`src/rtl/ifetch_unit.sv`:
```
// Instruction fetch stage: one-deep IR fed over a req/gnt/rvalid memory port.
// Optional misaligned-fetch trap enabled by IFETCH_ALIGN_CHECK_EN.
module ifetch_unit #(
  parameter logic [31:0] PC_STEP  = 32'd4,
  parameter logic [31:0] IR_RESET = 32'h0000_0000
) (
  input  logic        CLK,
  input  logic        reset,
  input  logic [31:0] pc,
  output logic        w_pc,
  output logic [31:0] in_pc,
  output logic        imem_req,
  output logic [31:0] imem_addr,
  input  logic        imem_gnt,
  input  logic        imem_rvalid,
  input  logic [31:0] imem_rdata,
  output logic [31:0] ir,
  output logic [31:0] ir_pc,
  output logic        ir_valid,
  input  logic        ir_ready,
  input  logic        redirect,
  input  logic [31:0] redirect_target,
  output logic        fetch_misalign
);

  typedef enum logic [2:0] {
    S_IDLE,
    S_REQ,
    S_WAIT,
    S_HOLD,
    S_DRAIN
`ifdef IFETCH_ALIGN_CHECK_EN
    , S_FAULT
`endif
  } state_t;

  state_t      state_q, state_d;
  logic [31:0] ir_q, ir_d;
  logic [31:0] ir_pc_q, ir_pc_d;
  logic        ir_valid_q, ir_valid_d;
  logic        mis_q, mis_d;

  always_ff @(posedge CLK or posedge reset) begin
    if (reset) begin
      state_q    <= S_IDLE;
      ir_q       <= IR_RESET;
      ir_pc_q    <= '0;
      ir_valid_q <= 1'b0;
      mis_q      <= 1'b0;
    end else begin
      state_q    <= state_d;
      ir_q       <= ir_d;
      ir_pc_q    <= ir_pc_d;
      ir_valid_q <= ir_valid_d;
      mis_q      <= mis_d;
    end
  end

  always_comb begin
    state_d    = state_q;
    ir_d       = ir_q;
    ir_pc_d    = ir_pc_q;
    ir_valid_d = ir_valid_q;
    mis_d      = mis_q;
    w_pc       = 1'b0;
    in_pc      = pc;
    imem_req   = 1'b0;

    case (state_q)
      S_IDLE: state_d = S_REQ;
      S_REQ: begin
`ifdef IFETCH_ALIGN_CHECK_EN
        if (pc[1:0] != 2'b00) begin
          mis_d   = 1'b1;
          state_d = S_FAULT;
        end else
`endif
        begin
          imem_req = 1'b1;
          if (imem_gnt) state_d = S_WAIT;
        end
      end
      S_WAIT: begin
        if (imem_rvalid) begin
          ir_d       = imem_rdata;
          ir_pc_d    = pc;
          ir_valid_d = 1'b1;
          w_pc       = 1'b1;
          in_pc      = pc + PC_STEP;
          state_d    = S_HOLD;
        end
      end
      S_HOLD: begin
        if (ir_valid_q && ir_ready) begin
          ir_valid_d = 1'b0;
          state_d    = S_REQ;
        end
      end
      S_DRAIN: begin
        if (imem_rvalid) state_d = S_REQ;
      end
      default: state_d = state_q;
    endcase

    // Redirect overrides anything the state decode did, including a capture.
    if (redirect && state_q != S_IDLE) begin
      w_pc       = 1'b1;
      in_pc      = redirect_target;
      ir_d       = IR_RESET;
      ir_pc_d    = ir_pc_q;
      ir_valid_d = 1'b0;
      mis_d      = 1'b0;
      case (state_q)
        S_REQ:   state_d = (imem_req && imem_gnt) ? S_DRAIN : S_REQ;
        S_WAIT:  state_d = imem_rvalid ? S_REQ : S_DRAIN;
        S_DRAIN: state_d = S_DRAIN;
        default: state_d = S_REQ;
      endcase
    end
  end

  assign imem_addr = pc;
  assign ir        = ir_q;
  assign ir_pc     = ir_pc_q;
  assign ir_valid  = ir_valid_q;
`ifdef IFETCH_ALIGN_CHECK_EN
  assign fetch_misalign = mis_q;
`else
  assign fetch_misalign = 1'b0;
`endif

endmodule

```
`config.mk`:
```
export PLATFORM = ihp-sg13g2
export DESIGN_NAME = ifetch_unit
export DESIGN_NICKNAME = d
export VERILOG_FILES = /design/src/rtl/ifetch_unit.sv
export SDC_FILE = /design/constraint.sdc
export NUM_CORES = 1
export LEC_CHECK = 0
export BUFFER_PORTS_ARGS = -buffer_cell sg13g2_buf_2
export CAP_MARGIN = 20
export CORE_UTILIZATION = 40
export CTS_CLUSTER_DIAMETER = 100
export DETAILED_ROUTE_END_ITERATION = 12
export PLACE_DENSITY_LB_ADDON = 0.05
export SETUP_SLACK_MARGIN = 0.1
export SYNTH_ARGS = -nofsm -noshare
export SYNTH_HDL_FRONTEND = slang
export SYNTH_SLANG_ARGS = --single-unit
```
`constraint.sdc`:
```
create_clock -name CLK -period 2.3 [get_ports CLK]
set_clock_uncertainty 0.15 [all_clocks]
set_input_delay 0.115 -clock CLK [delete_from_list [all_inputs] [get_ports CLK]]
set_output_delay 0.115 -clock CLK [all_outputs]
set_load 0.01 [all_outputs]
```
-- Yosys cells after proc, flatten, opt, wreduce, memory -nomap -nowiden
Cells that the tools add are included.
- flip-flop bits (word level): 68
- output and inout bits: 132
- add/subtract/negate cells: 1
- eq/ne operators: 8
- mux-type cells: 23
- bitwise logic cells: 1
- reductions and logical operators: 13
- operator list (operator ; number):
    2-to-1 mux 32 bit ; 6
    adder 32 x 3 -> 32 bit, second input constant ; 1
    2-to-1 mux 3 bit ; 7
    case mux 3 bit (5 select lines) ; 1
    inequality test 3 bit, second input constant ; 4
    case mux 3 bit (3 select lines) ; 1
    2-to-1 mux 1 bit ; 7
    equality test 3 x 2 -> 1 bit, second input constant ; 2
    AND reduction 3 bit ; 2
    nonzero test 3 bit ; 2
    nonzero test 6 bit ; 1
    AND reduction 5 bit ; 1
    nonzero test 2 bit ; 2
    equality test 3 x 1 -> 1 bit, second input constant ; 1
    equality test 3 bit, second input constant ; 1
    logical AND 1 bit ; 3
    logical NOT 3 bit ; 1
    case mux 1 bit (2 select lines) ; 1
    AND reduction 2 bit ; 1
    inverter 1 bit ; 1

-- Longest topological paths before layout
Gate-level depths: netlist of the first run.
- depth in word-level cells: 6
- gate-level depth with buffers: 10
- mapped depth without buffers: 5

-- Worst setup path after synthesis of the first run
OpenSTA, ideal clock, no wires.
- path kind: reg-to-output
- start point: register state_q[0]
- end point: output in_pc[20]
- arrival: 1.091 ns
- data required time: 2.035 ns
- path slack: 0.944 ns
- cell stages (with the launch flop): 9
- buffers on the path: 3
- cells stage by stage: dfrbpq_1 buf_8 or2_1 buf_4 nor3_2 buf_2 nand4_1 xor2_1 o21ai_1
- cells in the longest elaborated chain, start to end: 3
- elaborated cells between the ends (all ways): 5
- RTL lines (item ; RTL line ; source):
    start: declaration ; 37 ; state_t state_q, state_d;
    start signal: assignment ; 51 ; state_q <= state_d;
    equality test 3 x 2 -> 1 bit / nonzero test 3 bit (equally long branches) ; 69, 106 ;
    2-to-1 mux 32 bit / logical AND 1 bit (equally long branches) ; 69, 106 ;
    2-to-1 mux 32 bit (*) ; 106 ; if (redirect && state_q != S_IDLE) begin
    end: declaration ; 11 ; output logic [31:0] in_pc,
Mark *: on every way between the ends. The rest lies on a longest branch, timed or not.

-- Final worst setup path of the first run
- start point: input pc[12]
- end point: output in_pc[26]
- cells in the longest elaborated chain, start to end: 4
- RTL lines (item ; RTL line ; source):
    start: declaration ; 9 ; input logic [31:0] pc,
    adder 32 x 3 -> 32 bit ; 89 ; in_pc = pc + PC_STEP;
    2-to-1 mux 32 bit ; 84 ; if (imem_rvalid) begin
    2-to-1 mux 32 bit ; 69 ; case (state_q)
    2-to-1 mux 32 bit ; 106 ;
No other way between the ends.

==> out/qor.txt, run 1 <==
placed inst area: 9030 um2
final antenna-violating net count: 0
Rows: 34
Num CTS Buffers: 17
Max Slew Vio Count: 0
final hold violations: 0
post-layout util: 62.6%
nets@finish: 864
largest fanout on the critical path: 8
Crit. End Element: output pin
hold path depth: 2
Setup CP Type: input pin to output pin
TritonRoute pass-1 iters: 4
Multi-input gate area: 3210 um2
r2r worst-path depth: 6
Worst slew margin: 82.8%
Well Taps: 0
crit path cell chain: dlygate4sd3_1 -> buf_2 -> nand4_1 -> or4_1 -> nor3_2 -> buf_1 -> a21o_1 -> nand3_1 -> buf_2
Finished Layout Cells: 772
Post-Synthesis Net Count: 556
crit path from: pc[12]
Iteration-0 DRC Markers: 223
initial antenna violation count: 0
wire length on Metal2: 11.0 mm
DRC: 0
Finished Cell Area: 10700 um2
core footprint: 17000 um2
Die ar.: 28300 um2
worst slack, placed: 0.513 ns
worst hold path type: flop to flop
yosys warns: 1
pin count of the biggest net entering global routing: 17
vias per cell: 5.35
cell area after synthesis: 7090 um2
R2R Setup Slk: 0.59 ns
post-DR wirelength/cell: 26.7 um
global-route wire length before repair: 30.9 mm
CP max stage cell: dlygate4sd3_1
vias in the first global route: 4422
crit path time final: 2.01 ns
I/O pin cnt: 234
setup_tns: 0 ns
gr ovfl total: 0
RSZ-0062 raised after global routing: false
Buffers on Ports: 232
Placed Instances: 672
distinct cell type count after synthesis: 30
clock slew at reported path FFs: 0.03 ns
Least-Margin Pin Slew: 0.432 ns
status: finished, violations left
Metal4 WL: 524 um
Metal3 Wirelength: 9.11 mm
data arrival time of the critical path: 1.75 ns
sequential area share after synthesis: 47.0%
reg-to-reg endpoint: ir_pc[11]$_DFFE_PP0P_
number of fill cells in the layout: 899
layout cell share with drive strength beyond 1: 33.2%
max-fanout violation count: 1
kind of cell adding the most delay to the critical path: buffers and inverters
register area: 3330 um2
Starting Density: 41.7%
synthesized area per cell: 15.6 um2
Critical Path RT: 2.04 ns
routability cong.: 0.587
Max Fclk: 497 MHz
fin crit share: 87.5%
CTS root buf: buf_4
Final Routed Wirelength: 20.6 mm
Mapped Cells: 454
Pleak: 0.478 uW
Buf/Inv on CP: 4
Hold Path End: ir_pc[26]$_DFFE_PP0P_
Clock Latency Late Sink: 0.32 ns
Via Count: 4131
DP Wirelength: 16.0 mm
Die Span Y: 168 um
Max Cap Viol: 0
Critical Path Most Common Cell: buf_2
Max Used Layer: Metal5
R2R Path Start: state_q[1]$_DFFE_PP0P_
power per cell area: 387 nW/um2
failing checks: max-fanout violations
# diodes: 0
Synth Register Bits: 68
Crit path largest cell delay: 0.35 ns
buffer count from post-CTS setup fixing: 0
# H-tree levels: 4
Longest Clk Path Bufs: 2
DIE WIDTH: 168 um
VDD IR-drop max: 5.62 mV
CP startpoint kind: input pin
Area growth syn-to-layout: 50.2%
Hold Startpoint: ir_pc[26]$_DFFE_PP0P_
CTS tree: built
setup violators final: 0
clock sinks: 68
fin worst setup slack: 0.288 ns
GRT Resource Usage Total: 9.72%
-- cell families (layout without fill, tap and decap cells) --
family,after synthesis,in the layout,synth area share [%]
compound gates,74,74,9.82
xor+xnor,24,24,4.91
buf+inv,68,386,7.78
flops,68,68,47.0
mux,34,34,8.70
other cells,1,1,0.102
simple gates,185,185,21.7
-- area by class of cell --
class | instances | area share [%]
Tie cell | 1 | 0.0681
Inverter | 6 | 0.306
Clock buffer | 17 | 3.68
Timing Repair Buffer | 351 | 34.0
Multi-Input combinational cell | 317 | 30.1
Clock inverter | 12 | 0.613
Sequential cell | 68 | 31.3
-- cell usage in the layout, fill, tap and decap left out, drive strengths merged, types with 12 or more instances in the layout --
cell type    instances
a21oi               35
buf                297
dfrbpq              68
dlygate4sd3         71
inv                 18
mux2                34
nand2              114
nand3               17
nand4               12
nor2                12
o21ai               31
xor2                18
-- state kept, by name (all words and copies together), names as in the netlist --
signal / count
ir: 32
ir_pc: 32
state_q: 3
ir_valid: 1
-- cell usage after synthesis --
library cell	number	area [um2]
buf_1	51	370
nor4_2	1	21.8
tielo	1	7.26
nand3b_1	1	12.7
dfrbpq_1	68	3330
buf_2	7	63.5
or2_1	3	27.2
buf_8	3	70.8
nor3_2	2	32.7
nor2b_1	1	9.07
nand3_1	17	154
nor3_1	3	27.2
a22oi_1	2	21.7
xor2_1	18	261
nor2_1	12	87.1
and3_1	7	88.9
xnor2_1	6	87.1
a21oi_1	35	318
a21o_1	6	76.2
and2_1	7	63.5
nand2_1	114	827
inv_1	6	32.7
or4_1	1	14.5
mux2_1	34	617
nand2b_1	2	18.1
buf_4	1	14.5
and4_1	1	14.5
nand4_1	12	131
o21ai_1	31	281
nor4_1	1	10.9
-- worst min-delay path, cell delays in order (launching register included) --
cell,delay [ns]
dfrbpq_1,0.18
nand2_1,0.03
o21ai_1,0.04
-- metrics by stage --
stage / hold slack (ns) / total power [uW]
after floorplan: 0.0209 / 2660
after global placement: 0.124 / 3170
after detailed placement: 0.126 / 3180
after CTS: 0.135 / 4160
after global routing: 0.154 / 4340
final: 0.132 / 4120
-- timing repair --
item	in CTS	in global routing
endpoints found under the hold margin	70	0
setup endpoints to repair	0	4
resized for setup	0	1
hold buffers	71	0
-- power breakdown --
group / total, uW / switching [uW] / internal (uW)
Sequential: 2100 / 100 / 1990
Combinational: 1140 / 562 / 578
Clock: 884 / 345 / 538
Total: 4120 / 1010 / 3110
-- metal layers --
layer,global-route usage (%),vias to the layer above
Metal3,15.2,77
Metal2,24.2,1884
Metal4,0.515,2
Metal5,0,-
Metal1,-,2168
-- how the worst max path moves through the flow --
stage,end,slack (ns),cells after the start
finish,in_pc[26],0.29,9
floorplan,ir[0]$_DFFE_PP0P_,0.64,1
global route,in_pc[30],0.13,9
CTS,in_pc[30],0.15,9
detailed placement,in_pc[30],0.51,8
global placement,in_pc[27],0.59,8
Note: power is estimated with default switching activity, not from simulation.
==> inputs of run 2 (changes only) <==
==> constraint.sdc (replaced) <==
create_clock -name CLK -period 2.3 [get_ports CLK]
set_clock_uncertainty 0.15 [all_clocks]
set_input_delay 0.46 -clock CLK [delete_from_list [all_inputs] [get_ports CLK]]
set_output_delay 0.46 -clock CLK [all_outputs]
set_load 0.01 [all_outputs]
==> out/qor.txt, run 2 (synthesis results as in run 1) <==
Starting Density: 41.7%
power per cell area: 413 nW/um2
failing checks: max-fanout violations
clock slew at reported path FFs: 0.03 ns
CTS root buf: buf_4
Clock Latency Late Sink: 0.33 ns
Crit. End Element: output pin
layout cell share with drive strength beyond 1: 38.4%
number of fill cells in the layout: 977
nets@finish: 821
worst hold path type: flop to flop
Critical Path Most Common Cell: buf_2
Worst slew margin: 90.1%
gr ovfl total: 0
Via Count: 3946
Pleak: 0.502 uW
status: finished, violations left
total power: 4090 uW
pin count of the biggest net entering global routing: 17
Well Taps: 0
R2R Setup Slk: 0.65 ns
CP startpoint kind: input pin
VDD IR-drop max: 7.54 mV
CP max stage cell: or4_1
final antenna-violating net count: 0
TritonRoute pass-1 iters: 4
Max Fclk: 457 MHz
Die ar.: 28300 um2
CTS tree: built
Final Routed Wirelength: 20.0 mm
wire length on Metal2: 10.6 mm
Setup CP Type: input pin to output pin
fin crit share: 95.2%
GRT Resource Usage Total: 9.30%
# diodes: 0
DRC: 0
crit path time final: 2.19 ns
max-fanout violation count: 1
core footprint: 17000 um2
Max Slew Vio Count: 0
final hold violations: 0
initial antenna violation count: 0
largest fanout on the critical path: 3
Buf/Inv on CP: 4
Max Cap Viol: 0
Rows: 34
clock sinks: 68
Iteration-0 DRC Markers: 125
setup violators final: 0
DIE WIDTH: 168 um
setup_tns: 0 ns
Area growth syn-to-layout: 39.6%
Least-Margin Pin Slew: 0.248 ns
Metal3 Wirelength: 9.13 mm
Longest Clk Path Bufs: 2
vias in the first global route: 4154
post-DR wirelength/cell: 27.5 um
Metal4 WL: 284 um
kind of cell adding the most delay to the critical path: simple AND/OR/NAND/NOR gates
routability cong.: 0.595
vias per cell: 5.41
data arrival time of the critical path: 1.58 ns
DP Wirelength: 16.4 mm
crit path cell chain: buf_16 -> nand4_1 -> buf_2 -> or4_1 -> nor3_2 -> buf_2 -> a21o_1 -> nand3_1 -> buf_2
commonest cells after routing, fill and taps aside: 242 x buf_2, 113 x nand2_1, 66 x dfrbpq_1
# H-tree levels: 4
Die Span Y: 168 um
RSZ-0062 raised after global routing: true
Buffers on Ports: 232
Num CTS Buffers: 17
Crit path largest cell delay: 0.25 ns
global-route wire length before repair: 29.3 mm
Critical Path RT: 1.69 ns
most common cell after layout, fill and taps aside: buf_2
I/O pin cnt: 234
-- run 2: cell type report --
class                   instances  area [um2]  share of cell area (%)
clock buffers                  17         392                    3.96
inverters                       6        32.7                   0.330
flip-flops and latches         68        3330                    33.7
repair buffers                308        2840                    28.7
multi-input cells             317        3230                    32.6
tie cells                       1        7.26                  0.0733
clock inverters                12        65.3                   0.660
-- run 2: path summary, 6_finish.rpt --
path / from / to / depth (start not counted)
worst min register to register: ir_pc[26]$_DFFE_PP0P_ / ir_pc[26]$_DFFE_PP0P_ / 2
worst max register to register: state_q[2]$_DFFE_PP0P_ / ir[4]$_DFFE_PP0P_ / 8
max in group asynchronous: reset / ir[3]$_DFFE_PP0P_ / 5
worst min-delay path: ir_pc[26]$_DFFE_PP0P_ / ir_pc[26]$_DFFE_PP0P_ / 2
worst max-delay path: pc[13] / in_pc[30] / 9
min in group asynchronous: reset / ir_pc[1]$_DFFE_PP0P_ / 2
-- run 2: where the power goes --
group | internal, uW | switching (uW) | total, uW
Clock | 539 | 355 | 895
Sequential | 2000 | 98.0 | 2100
Combinational | 539 | 564 | 1100
Total | 3080 | 1020 | 4090
-- run 2: timing repair --
action | CTS | global route
setup buffers | 2 | 14
endpoints found under the setup margin | 27 | 28
pin swaps | 1 | 20
cloned | 0 | 0
hold buffers | 0 | 0
resized for setup | 4 | 28
-- run 2: routing by layer --
layer	global-route usage (%)	part of all wire [%]	vias to the layer above
Metal3	15.0	46	48
Metal4	0.290	1.4	0
Metal5	0	0	-
Metal2	22.8	53	1819
Metal1	-	-	2079
-- run 2: tightest hold or removal path, cell delays in order (launching register included) --
cell      delay [ns]
dfrbpq_1        0.18
nand2_1         0.04
o21ai_1         0.04
-- run 2: through the flow --
stage          instances  utilization [%]  cell area, um2  hold WS [ns]  worst slack (ns)
4_1_cts              715             56.4            9610         0.123            0.0688
3_3_place_gp         684             53.6            9120         0.126            0.0480
5_1_grt              729             58.2            9900         0.117            0.0517
6_report             729             58.2            9900         0.138             0.110
3_5_place_dp         684             53.6            9120         0.129            0.0185
2_1_floorplan        454                -            7090         0.138             0.294
